File: src/rtl/lenet_pkg.sv
// Shared sizing and sequencer state encoding for the LeNet accelerator layer stages.
package lenet_pkg;
  localparam int TOTAL  = 2 * 28 * 28;
  localparam int ADDR_W = $clog2(TOTAL);
  localparam int CNT_W  = $clog2(TOTAL + 1);

  typedef enum logic [1:0] {
    IDLE  = 2'd0,
    RUN   = 2'd1,
    DRAIN = 2'd2,
    DONE  = 2'd3
  } seq_state_t;
endpackage

File: src/rtl/relu_skid_fifo.sv
// Two-entry FIFO of {address, data} pairs decoupling the fixed-latency read
// return path from the backpressured write port.
module relu_skid_fifo #(
  parameter int AW = 11,
  parameter int DW = 32
) (
  input  logic          clk,
  input  logic          rst,
  input  logic          push,
  input  logic [AW-1:0] push_addr,
  input  logic [DW-1:0] push_data,
  input  logic          pop,
  output logic [AW-1:0] head_addr,
  output logic [DW-1:0] head_data,
  output logic [1:0]    count,
  output logic          empty,
  output logic          full
);
  logic [AW-1:0] addr_mem_r [2];
  logic [DW-1:0] data_mem_r [2];
  logic          wr_ptr_r;
  logic          rd_ptr_r;
  logic [1:0]    count_r;

  // Storage, pointers and occupancy; a simultaneous push and pop keeps the count.
  always_ff @(posedge clk) begin
    if (rst) begin
      addr_mem_r[0] <= {AW{1'b0}};
      addr_mem_r[1] <= {AW{1'b0}};
      data_mem_r[0] <= {DW{1'b0}};
      data_mem_r[1] <= {DW{1'b0}};
      wr_ptr_r      <= 1'b0;
      rd_ptr_r      <= 1'b0;
      count_r       <= 2'd0;
    end else begin
      if (push) begin
        addr_mem_r[wr_ptr_r] <= push_addr;
        data_mem_r[wr_ptr_r] <= push_data;
        wr_ptr_r             <= ~wr_ptr_r;
      end
      if (pop) begin
        rd_ptr_r <= ~rd_ptr_r;
      end
      case ({push, pop})
        2'b10:   count_r <= count_r + 2'd1;
        2'b01:   count_r <= count_r - 2'd1;
        default: count_r <= count_r;
      endcase
    end
  end

  assign head_addr = addr_mem_r[rd_ptr_r];
  assign head_data = data_mem_r[rd_ptr_r];
  assign count     = count_r;
  assign empty     = (count_r == 2'd0);
  assign full      = (count_r == 2'd2);
endmodule

File: src/rtl/relu_layer_1_sequencer.sv
// Streams the layer-1 conv feature map through a ReLU into the activation buffer,
// one element per cycle, counting clamped elements for sparsity statistics.
module relu_layer_1_sequencer
  import lenet_pkg::*;
#(
  parameter int bitwidth = 32,
  parameter int CHANNELS = 2,
  parameter int HEIGHT   = 28,
  parameter int WIDTH    = 28
) (
  input  logic                clk,
  input  logic                rst,
  input  logic                start,
  output logic                busy,
  output logic                done,
  output logic                rd_en,
  output logic [ADDR_W-1:0]   rd_addr,
  input  logic [bitwidth-1:0] rd_data,
  output logic                wr_en,
  input  logic                wr_ready,
  output logic [ADDR_W-1:0]   wr_addr,
  output logic [bitwidth-1:0] wr_data,
  output logic [CNT_W-1:0]    zero_count
);
  localparam logic [ADDR_W-1:0] LAST_ADDR = ADDR_W'(CHANNELS * HEIGHT * WIDTH - 1);

  seq_state_t          state_r;
  seq_state_t          state_nxt_s;
  logic [ADDR_W-1:0]   rd_addr_r;
  logic [ADDR_W-1:0]   ret_addr_r;
  logic                inflight_r;
  logic [CNT_W-1:0]    zero_count_r;
  logic                push_s;
  logic                pop_s;
  logic                clamp_s;
  logic [bitwidth-1:0] relu_s;
  logic [1:0]          fifo_count_s;
  logic                empty_s;
  logic                full_s;
  logic                room_s;

  assign push_s  = inflight_r;
  assign pop_s   = wr_en && wr_ready;
  assign clamp_s = rd_data[bitwidth-1];
  assign relu_s  = clamp_s ? {bitwidth{1'b0}} : rd_data;
  assign wr_en   = !empty_s;

  // Fewer than two elements buffered or in flight; a full FIFO never has a read in flight.
  assign room_s = !full_s && !((fifo_count_s == 2'd1) && inflight_r);

  relu_skid_fifo #(
    .AW (ADDR_W),
    .DW (bitwidth)
  ) u_fifo (
    .clk       (clk),
    .rst       (rst),
    .push      (push_s),
    .push_addr (ret_addr_r),
    .push_data (relu_s),
    .pop       (pop_s),
    .head_addr (wr_addr),
    .head_data (wr_data),
    .count     (fifo_count_s),
    .empty     (empty_s),
    .full      (full_s)
  );

  // Next-state and read-issue decode.
  always_comb begin
    state_nxt_s = state_r;
    rd_en       = 1'b0;
    case (state_r)
      IDLE: begin
        if (start) state_nxt_s = RUN;
        else       state_nxt_s = IDLE;
      end
      RUN: begin
        rd_en = room_s || pop_s;
        if (rd_en && (rd_addr_r == LAST_ADDR)) state_nxt_s = DRAIN;
        else                                   state_nxt_s = RUN;
      end
      DRAIN: begin
        // Finish on the cycle whose handshake empties the pipeline.
        if (!inflight_r && (empty_s || ((fifo_count_s == 2'd1) && pop_s))) state_nxt_s = DONE;
        else                                                            state_nxt_s = DRAIN;
      end
      DONE: begin
        state_nxt_s = IDLE;
      end
      default: begin
        state_nxt_s = IDLE;
      end
    endcase
  end

  // State, read address, return-path tracking and clamp counter.
  always_ff @(posedge clk) begin
    if (rst) begin
      state_r      <= IDLE;
      rd_addr_r    <= {ADDR_W{1'b0}};
      ret_addr_r   <= {ADDR_W{1'b0}};
      inflight_r   <= 1'b0;
      zero_count_r <= {CNT_W{1'b0}};
    end else begin
      state_r    <= state_nxt_s;
      inflight_r <= rd_en;
      if (rd_en) begin
        ret_addr_r <= rd_addr_r;
      end
      if ((state_r == IDLE) && start) begin
        rd_addr_r    <= {ADDR_W{1'b0}};
        zero_count_r <= {CNT_W{1'b0}};
      end else begin
        if (rd_en && (rd_addr_r != LAST_ADDR)) begin
          rd_addr_r <= rd_addr_r + ADDR_W'(1);
        end
        if (push_s && clamp_s) begin
          zero_count_r <= zero_count_r + CNT_W'(1);
        end
      end
    end
  end

  assign busy       = (state_r == RUN) || (state_r == DRAIN);
  assign done       = (state_r == DONE);
  assign rd_addr    = rd_addr_r;
  assign zero_count = zero_count_r;
endmodule

File: config.mk
export PLATFORM = asap7
export DESIGN_NAME = relu_layer_1_sequencer
export DESIGN_NICKNAME = d
export VERILOG_FILES = /design/src/rtl/lenet_pkg.sv /design/src/rtl/relu_skid_fifo.sv /design/src/rtl/relu_layer_1_sequencer.sv
export SDC_FILE = /design/constraint.sdc
export NUM_CORES = 1
export LEC_CHECK = 0
export ABC_AREA = 0
export BUFFER_PORTS_ARGS = -buffer_cell BUFx4_ASAP7_75t_R
export CORE_ASPECT_RATIO = 1.4
export CORE_MARGIN = 3
export CORE_UTILIZATION = 44
export CORNER = WC
export CTS_BUF_LIST = BUFx4_ASAP7_75t_R BUFx8_ASAP7_75t_R
export DETAILED_ROUTE_END_ITERATION = 8
export PLACE_DENSITY = 0.75
export SYNTH_ARGS = -nofsm -noshare
export SYNTH_HDL_FRONTEND = slang
export SYNTH_SLANG_ARGS = --single-unit
File: constraint.sdc
# times in ps, capacitances in fF
create_clock -name clk -period 510 [get_ports clk]
set_input_delay 25.5 -clock clk [delete_from_list [all_inputs] [get_ports clk]]
set_output_delay 25.5 -clock clk [all_outputs]
set_load 2 [all_outputs]
==> results of run 1 <==
stage by stage:
step	power (mW)	utilization [%]	cell area, um^2
3_3_place_gp	0.304	49.7	94.7
5_1_grt	0.520	55.0	105
3_5_place_dp	0.304	49.7	94.7
4_1_cts	0.508	54.8	105
6_report	0.505	55.0	105
2_1_floorplan	0.287	-	85.8
layout make-up:
cell class	instances	area [um^2]
Sequential cell	125	36.5
Tap cell	120	3.50
Clock inverter	14	1.79
Timing Repair Buffer	190	17.1
Clock buffer	18	3.00
Tie cell	1	0.0437
Fill cell	1001	85.8
Multi-Input combinational cell	383	38.3
Inverter	106	4.67
registers in the layout (all words and copies together) (netlist names), named ones only:
| signal | flops |
|---|---|
| inflight_r | 1 |
| rd_addr | 11 |
| ret_addr_r | 11 |
| state_r | 2 |
| u_fifo.addr_mem_r | 22 |
| u_fifo.count | 2 |
| u_fifo.data_mem_r | 62 |
| u_fifo.rd_ptr_r | 1 |
| u_fifo.wr_ptr_r | 1 |
| zero_count | 11 |
worst max-delay path by stage:
stage                                end  slack, ps  cells after the start
after floorplan           zero_count[10]         99                      5
after global placement        rd_addr[2]         73                      6
after detailed placement      rd_addr[2]         69                      6
after CTS                          rd_en         22                      5
after global routing          wr_data[4]          2                      4
final                         wr_data[3]         22                      4
what timing repair did:
| item | in CTS | in global routing |
|---|---|---|
| setup buffers | 1 | 0 |
| endpoints found under the hold margin | 68 | 5 |
| setup endpoints to repair | 1 | 0 |
| hold buffers | 68 | 5 |
routing by layer:
layer	routed length [um]	up-vias	part of all wire [%]	track usage (%)
M4	183	66	9.9	2.68
M6	0	0	0	0
M3	909	283	49	11.3
M2	672	3204	36	10.9
M7	0	-	0	0
M1	-	2533	-	-
M5	87	0	4.7	2.19
cell families after synthesis:
kind of cell | synth area share, %
other | 0.0510
buffers and inverters | 12.8
AOI/OAI and AO/OA | 21.2
and+or+nand+nor | 22.0
xor gates and xnor gates | 1.34
DFF | 42.5
power by group through the flow:
stage                     combinational, mW  clock (mW)  sequential, mW
after global placement               0.0545           0           0.249
after floorplan                      0.0393           0           0.248
final                                0.0616       0.202           0.241
after detailed placement             0.0546           0           0.249
after CTS                            0.0619       0.205           0.241
after global routing                 0.0650       0.213           0.241
cell usage in the layout, fill, tap and decap left out, types with 3 or more instances in the layout:
master	count
AND2x2	13
AND3x1	47
AND4x1	6
AND5x1	3
AO21x1	41
AO32x1	31
AOI21x1	3
BUFx2	79
BUFx3	4
BUFx4	105
BUFx8	16
DFFHQNx1	124
INVx1	104
INVx2	4
INVx5	3
INVx6	4
NAND2x1	63
NOR2x1	35
OA211x2	10
OA21x2	53
OAI21x1	14
OAI22x1	11
OR2x2	5
OR3x1	25
OR4x1	7
OR5x1	3
XNOR2x2	4
critical path, delay by kind of cell (launching register included):
kind	cells	cell delay [ps]
flip-flops	1	161
buffers and inverters	2	111
AO/OA/AOI/OAI	1	35
AND/OR/NAND/NOR	1	29
==> reports/qor.yml, run 1 <==
slew_headroom_pct: 30.4
port_buffers: 103
grt_pass1_wl_um: 2890
rr_endpoint: "rd_addr[2]"
cts_tree: "built"
p_clk_share_pct: 40.0
ys_seq_area_share_pct: 42.5
synth_common_cells: "125 x DFFHQNx1, 105 x INVx1, 84 x BUFx2"
grt_max_degree: 64
synthArstFlopShare_pct: 0
switching_share_pct: 26.4
ff2ff_path_depth: 7
synth_ff_type: "DFFHQNx1"
whs_ps: 13.4
cts_buffers: 17
syn_area_um2: 85.8
cp_data_required_time_ps: 485
r2r_slack_ps: 30
cts_max_level: 4
synth_nets: 737
grt_use_total_pct: 5.56
yosys_warnings: 1
fin_cells: 957
path_class: "register to output pin"
drv_slew: 0
p_int_mw: 0.370
outcome: "finished clean"
holdPathStages: 4
die_w_um: 17.8
synth_top_area_share_pct: 42.5
fin_crit_ps: 488
io_pins: 105
drc_errors: 0
crit_path_max_incr_delay_ps: 161
worstHoldPathType: "primary input to register"
rsz0062_at_grt: "no"
cts_buffer_depth: 2
syn_to_final_growth_pct: 22.3
maxCapViolCount: 0
cts-root-buf: "BUFx4"
core-area_um2: 191
synthCells: 701
dieArea_um2: 401
dr.pass1.iters: 4
die_height_um: 22.5
worstPathMaxFanout: 36
grt_pass1_vias: 5699
layout_setup_ws_ps: 22.3
synth.area.top_cells: "DFFHQNx1 42%, BUFx2 7.1%, NAND2x1 6.4%, OA21x2 6.3%, INVx1 5.4%"
startpoint_type: "register"
finalSetupViolations: 0
tightest_slew_ps: 223
max_freq_ghz: 2.05
grt_overflow: 0
finalCritPeriodShare_pct: 95.6
drt_wl_total_um: 1850
clock-sinks: 125
ys_ff_latch: 125
drt_iter0_markers: 107
initial_core_util_pct: 45.0
combinationalPowerShare_pct: 12.2
ctsResizeCount: 0
hold_viol_final: 0
cp_cell_sequence: "BUFx6f -> NAND2x1 -> OA21x2 -> BUFx4"
switching_power_mw: 0.133
clk_latency_ps: 113
powerDensity_mw_per_mm2: 4810
fin_skew_ps: 7.36
cp-end-kind: "output pin"
setup_tns_ps: 0
ir_drop_mv: 1.66
whs_endpoint: "u_fifo.data_mem_r[0][23]"
critPathSlowestCell: "DFFHQNx3"
worstHoldStart: "rd_data[23]"
yosys.area.top_type: "DFFHQNx1"
num_vias: 6086
avgSynthCellArea_um2: 0.122
clk_pin_slew_ps: 27
wire_per_inst_um: 1.94
viasPerCell: 6.36
yosysUniqueCellTypes: 32
critPathArrivalTime_ps: 462
drive_gt1_share_pct: 37.8
dp_hpwl_um: 1280
n_antenna_cell: 0
r2r_start: "u_fifo.count[0]"
gp_congestion: 0.518
num_rows: 60
p_leak_nw: 1530
preCtsSetupSlack_ps: 68.7
power_frac_seq_pct: 47.8
fin_nets: 860
synth.most_common_cell: "DFFHQNx1"
placed_cells: 851
drtAntennaViolNets: 0
Note: power is estimated with default switching activity, not from simulation.
==> run 2: changes to the inputs <==
--- a/config.mk
+++ b/config.mk
@@ -6,6 +6,7 @@
 export NUM_CORES = 1
 export LEC_CHECK = 0
 export ABC_AREA = 0
+export ABC_CLOCK_PERIOD_IN_PS = 563
 export BUFFER_PORTS_ARGS = -buffer_cell BUFx4_ASAP7_75t_R
 export CORE_ASPECT_RATIO = 1.4
 export CORE_MARGIN = 3
==> constraint.sdc (replaced) <==
# times in ps, capacitances in fF
create_clock -name clk -period 563 [get_ports clk]
set_input_delay 28.15 -clock clk [delete_from_list [all_inputs] [get_ports clk]]
set_output_delay 28.15 -clock clk [all_outputs]
set_load 2 [all_outputs]
==> run 2 against run 1 <==
Effect of this change:
- utilization barely moved
- largest power group unchanged
- design area barely moved
- critical path type unchanged
- sequential share of layout area barely moved
- worst setup slack improved by 3.0 ps
- first-iteration DRC count rose by 26%
- sequential power fell by 9.5%
- via count rose by 0.97%
- routed wire length barely moved
- worst hold slack got worse by 8.4 ps
==> reports/qor.yml, run 2 (same netlist as run 1, synthesis figures left out) <==
switching_share_pct: 26.2  # -0.18 points
worstHoldPathType: "primary input to register"
combinationalPowerShare_pct: 12.3  # about the same
fin_nets: 863  # +0.35%
drt_iter0_markers: 135  # +26%
cts-root-buf: "BUFx4"
fin_crit_ps: 538
viasPerCell: 6.40  # +0.65%
die_height_um: 22.5  # unchanged
largest_reg_flops: 62  # unchanged
tightest_slew_ps: 245  # +22.1 ps
port_buffers: 103  # unchanged
multi_input_area_um2: 38.3  # unchanged
placed_area_um2: 94.3  # -0.48%
cts_tree: "built"
final_common_cell: "DFFHQNx1"
cts_max_level: 4  # unchanged
path_class: "register to output pin"
power_mw: 0.460  # -8.9%
clock-sinks: 125  # unchanged
drive_gt1_share_pct: 38.0  # +0.22 points
maxCapViolCount: 0  # unchanged
dp_hpwl_um: 1250  # -2.3%
n_antenna_cell: 0  # unchanged
rsz0062_at_grt: "no"
p_clk_share_pct: 40.2  # +0.2 points
switching_power_mw: 0.121  # -9.6%
drt_wl_total_um: 1850  # about the same
slew_headroom_pct: 23.5  # -6.9 points
top_register: "u_fifo.data_mem_r"
num_vias: 6145  # +0.97%
gp_congestion: 0.516  # -0.48%
max_freq_ghz: 1.86
syn_to_final_growth_pct: 22.2  # about the same
grt_pass1_wl_um: 2830  # -2.0%
cp_data_required_time_ps: 535  # +50 ps
r2r_slack_ps: 106  # +75 ps
hold_viol_final: 0  # unchanged
initial_core_util_pct: 45.0  # unchanged
p_int_mw: 0.337  # -8.7%
setup_tns_ps: 0  # unchanged
core-area_um2: 191  # unchanged
outcome: "finished clean"
final_cell_mix: "124 x DFFHQNx1, 104 x INVx1, 104 x BUFx4, 85 x BUFx2, 63 x NAND2x1"
cts_buffers: 17  # unchanged
power_frac_seq_pct: 47.5  # -0.3 points
wl_m4_um: 181  # -1.1%
fin_skew_ps: 7.56  # +0.202 ps
critPathArrivalTime_ps: 510  # +47 ps
worstPathMaxFanout: 15  # -58%
grt_overflow: 0  # unchanged
stdcell_area_um2: 105  # about the same
wl_m3_um: 890  # -2.1%
finalSetupViolations: 0  # unchanged
clk_latency_ps: 115  # +3 ps
die_w_um: 17.8  # unchanged
fill_cells: 986  # -1.5%
seq_area_um2: 36.5  # unchanged
num_rows: 60  # unchanged
top_regs: "u_fifo.data_mem_r (62), u_fifo.addr_mem_r (22)"
io_pins: 105  # unchanged
drc_errors: 0  # unchanged
powerDensity_mw_per_mm2: 4380  # -8.9%
grt_use_total_pct: 5.49  # -0.069 points
ir_drop_mv: 1.59  # -3.9%
fin_cells: 960  # +0.31%
wl_m2_um: 691  # +2.8%
drtAntennaViolNets: 0  # unchanged
clk_pin_slew_ps: 25  # -2 ps
placed_cells: 847  # -0.47%
startpoint_type: "register"
wire_per_inst_um: 1.93  # -0.37%
cts_buffer_depth: 2  # unchanged
cp-end-kind: "output pin"
p_leak_nw: 1520  # -0.27%
dieArea_um2: 401  # unchanged
drv_slew: 0  # unchanged
finalCritPeriodShare_pct: 95.5
grt_pass1_vias: 5559  # -2.5%
dr.pass1.iters: 3  # -1
grt_max_degree: 85  # +33%
-- run 2: worst max-delay path, cell delays in order, from the launching register on --
cell,delay (ps)
DFFHQNx1,99
OR2x2,55
OR3x1,62
NAND3x2,70
INVx3,48
BUFx4,57
-- run 2: layout make-up --
type                            count  area share, %
Sequential cell                   125           34.8
Clock inverter                     14           1.50
Tap cell                          120           3.34
Timing Repair Buffer              193           16.4
Inverter                          106           4.46
Clock buffer                       18           2.93
Tie cell                            1         0.0417
Multi-Input combinational cell    383           36.5
-- run 2: worst paths after layout --
path                                 from  cells after the start                        to
setup reg to reg          u_fifo.count[0]                      6             ret_addr_r[9]
hold / removal                rd_data[18]                      4  u_fifo.data_mem_r[1][18]
setup / recovery          u_fifo.count[0]                      5                     rd_en
hold reg to reg   u_fifo.addr_mem_r[0][7]                      1   u_fifo.addr_mem_r[0][7]
-- run 2: through the flow --
step           hold WS [ps]  worst slack (ps)  util [%]
2_1_floorplan          48.1               152         -
3_3_place_gp           81.3               119      49.4
3_5_place_dp           81.4               120      49.4
4_1_cts               0.238              15.0      54.5
5_1_grt               0.130              6.32      55.0
6_report               4.96              25.3      55.0
-- run 2: timing repair --
item                       in CTS  in global routing
setup endpoints to repair       0                  1
setup buffers                   0                  0
hold endpoints to repair       67                 13
hold buffers                   68                 13
resized for setup               0                  1
-- run 2: routing by layer --
layer	vias up	GRT usage [%]	part of all wire [%]
M7	-	0	0
M6	0	0	0
M5	0	2.16	4.8
M4	65	2.34	9.8
M3	295	11.0	48
M2	3246	11.3	37
M1	2539	-	-
-- run 2: power by group through the flow --
stage               combinational, mW  sequential [mW]  clock (mW)
CTS                            0.0562            0.218       0.187
global placement               0.0497            0.225           0
global route                   0.0599            0.218       0.194
finish                         0.0567            0.218       0.185
detailed placement             0.0497            0.225           0
floorplan                      0.0356            0.225           0
==> run 3: changes to the inputs <==
--- a/config.mk
+++ b/config.mk
@@ -5,7 +5,7 @@
 export SDC_FILE = /design/constraint.sdc
 export NUM_CORES = 1
 export LEC_CHECK = 0
-export ABC_AREA = 0
+export ABC_AREA = 1
 export ABC_CLOCK_PERIOD_IN_PS = 563
 export BUFFER_PORTS_ARGS = -buffer_cell BUFx4_ASAP7_75t_R
 export CORE_ASPECT_RATIO = 1.4
==> run 3 against run 2 <==
Effect of this change:
- via count fell by 5.8%
- synthesized cell count is 0.86% higher
- largest power group unchanged
- design area down 4.6%
- register-to-register slack got worse by 7 ps
- utilization fell by 1.1 points
- total power decreased by 0.89%
- die area down 0.96%
- worst setup slack improved by 21 ps
- combinational power down 12%
==> reports/qor.yml, run 3 <==
ys_ff_latch: 125  # unchanged
cts-root-buf: "BUFx4"
fin_skew_ps: 7.28  # -0.281 ps
fin_util_pct: 53.9  # -1.1 points
tightest_slew_ps: 197  # -48.0 ps
drv_slew: 0  # unchanged
viasPerCell: 6.37  # -0.54%
clk_pin_slew_ps: 26  # about the same
critical_path_buf_inv_count: 2  # unchanged
hold_viol_final: 0  # unchanged
grt_use_total_pct: 5.39  # -0.10 points
cp_cell_sequence: "XNOR2x1 -> OAI21x1 -> INVx3 -> BUFx4"
placed_cells: 809  # -4.5%
largest_reg_flops: 62  # unchanged
grt_max_degree: 43  # -49%
drt_wl_total_um: 1770  # -4.5%
critical_path.top_delay_family: "flip-flops"
final_cell_mix: "133 x INVx1, 124 x DFFHQNx1, 104 x BUFx4, 85 x AO32x1, 74 x BUFx2"
seq_area_um2: 36.5  # unchanged
clk_latency_ps: 114  # about the same
n_antenna_cell: 0  # unchanged
dr.pass1.iters: 4  # +1
cp_data_required_time_ps: 535  # about the same
wl_m3_um: 859  # -3.5%
synth_common_cells: "134 x INVx1, 125 x DFFHQNx1, 116 x BUFx2"
worstPathMaxFanout: 17  # +2
startpoint_type: "register"
p_int_mw: 0.330  # -2.2%
path_class: "register to output pin"
finalSetupViolations: 0  # unchanged
syn_area_um2: 84.6  # -1.4%
fin_nets: 814  # -5.7%
top_register: "u_fifo.data_mem_r"
fill_cells: 899  # -8.8%
multi_input_area_um2: 32.6  # -15%
die_height_um: 22.4  # -0.51%
ir_drop_mv: 1.69  # +6.4%
maxCapViolCount: 0  # unchanged
dieArea_um2: 397  # -0.96%
fin_crit_ps: 517  # -21.1 ps
crit_path_max_incr_delay_ps: 126  # +27 ps
p_clk_share_pct: 41.0  # +0.8 points
fin_cells: 909  # -5.3%
final_common_cell: "INVx1"
grt_overflow: 0  # unchanged
yosys.area.top_type: "DFFHQNx1"
synth.most_common_cell: "INVx1"
layout_setup_ws_ps: 46.4  # +21.1 ps
yosys_warnings: 1  # unchanged
synthCells: 707  # +0.86%
cp-end-kind: "output pin"
cts_tree: "built"
max_freq_ghz: 1.94  # +4.1%
io_pins: 105  # unchanged
num_vias: 5787  # -5.8%
cts_buffers: 17  # unchanged
preCtsSetupSlack_ps: 110  # -10.2 ps
grt_pass1_wl_um: 2790  # -1.4%
switching_share_pct: 27.2  # +1.0 points
gp_congestion: 0.545  # +5.8%
core-area_um2: 186  # -2.6%
die_w_um: 17.7  # -0.46%
ctsResizeCount: 0  # unchanged
synth_top_area_share_pct: 43.1  # +0.59 points
critPathArrivalTime_ps: 488  # -21 ps
drc_errors: 0  # unchanged
powerDensity_mw_per_mm2: 4550  # +3.9%
initial_core_util_pct: 45.5  # +0.55 points
combinationalPowerShare_pct: 10.9  # -1.4 points
dp_hpwl_um: 1310  # +4.3%
power_frac_seq_pct: 48.1  # +0.6 points
worstHoldPathType: "primary input to register"
rsz0062_at_grt: "no"
switching_power_mw: 0.124  # +2.9%
yosysUniqueCellTypes: 28  # -13%
power_mw: 0.455  # -0.89%
top_regs: "u_fifo.data_mem_r (62), u_fifo.addr_mem_r (22)"
synthArstFlopShare_pct: 0  # unchanged
syn_to_final_growth_pct: 18.3
avgSynthCellArea_um2: 0.120  # -2.2%
cts_buffer_depth: 2  # unchanged
finalCritPeriodShare_pct: 91.8  # -3.7 points
p_leak_nw: 1340  # -12%
outcome: "finished clean"
port_buffers: 103  # unchanged
synth_nets: 743  # +0.81%
drtAntennaViolNets: 0  # unchanged
wire_per_inst_um: 1.94  # +0.82%
critPathSlowestCell: "DFFHQNx1"
ys_seq_area_share_pct: 43.1  # +0.59 points
slew_headroom_pct: 38.5  # +15 points
setup_tns_ps: 0  # unchanged
synth.area.top_cells: "DFFHQNx1 43%, AO32x1 12%, BUFx2 10%, NOR2x1 7.2%, INVx1 6.9%"
wl_m4_um: 200  # +10%
cts_max_level: 4  # unchanged
num_rows: 59  # -1.7%
drt_iter0_markers: 184  # +36%
grt_pass1_vias: 5625  # +1.2%
synth_ff_type: "DFFHQNx1"
clock-sinks: 125  # unchanged
drive_gt1_share_pct: 33.4  # -4.6 points
wl_m2_um: 610  # -12%
[run 3: worst paths after layout]
check,startpoint,end,slack [ps],cells after the start
max reg2reg,u_fifo.wr_ptr_r,u_fifo.data_mem_r[1][25],99,4
min reg2reg,zero_count[3],zero_count[3],86,1
min,rd_data[31],zero_count[0],9,4
max,u_fifo.count[0],rd_en,46,4
[run 3: power by group through the flow]
stage / clock [mW] / combinational (mW) / sequential [mW]
after global routing: 0.195 / 0.0525 / 0.219
final: 0.187 / 0.0497 / 0.219
after detailed placement: 0 / 0.0434 / 0.227
after CTS: 0.189 / 0.0499 / 0.219
after global placement: 0 / 0.0429 / 0.226
after floorplan: 0 / 0.0363 / 0.224
[run 3: cells by family after synthesis]
| logic type | count (synthesis) | share of synthesized area [%] |
|---|---|---|
| AO/OA/AOI/OAI | 185 | 23.3 |
| XOR/XNOR | 2 | 0.396 |
| buffers and inverters | 264 | 18.4 |
| flip-flops | 125 | 43.1 |
| other | 1 | 0.0517 |
| AND/OR/NAND/NOR | 130 | 14.8 |
[run 3: worst reg2reg max path: stages, from the launching register on]
cell and delay (ps):
DFFHQNx1 139, INVx1 86, AND2x2 63, NOR2x2 84, AO32x1 68
[run 3: repair_timing]
item | 4_1_cts | 5_1_grt
hold buffers | 68 | 0
setup buffers | 0 | 0
endpoints found under the setup margin | 0 | 0
hold endpoints to repair | 69 | 0
[run 3: layout make-up]
cell class	instances	area share, %
Clock buffer	17	2.90
Timing Repair Buffer	179	16.2
Clock inverter	15	2.40
Tap cell	118	3.44
Sequential cell	125	36.5
Tie cell	1	0.0437
Inverter	137	6.06
Multi-Input combinational cell	317	32.5
[run 3: through the flow]
stage          hold slack (ps)  cell area, um^2
2_1_floorplan             57.6             84.6
3_3_place_gp              75.9             89.8
3_5_place_dp              76.3             89.8
4_1_cts                   4.48              100
5_1_grt                   3.86              100
6_report                  9.20              100
[run 3: per-layer routing]
layer,GRT usage [%],share of wire [%],up-vias
M7,0,0,-
M3,10.9,49,320
M5,2.28,5.4,0
M4,3.10,11,76
M1,-,-,2392
M2,10.1,35,2999
M6,0,0,0
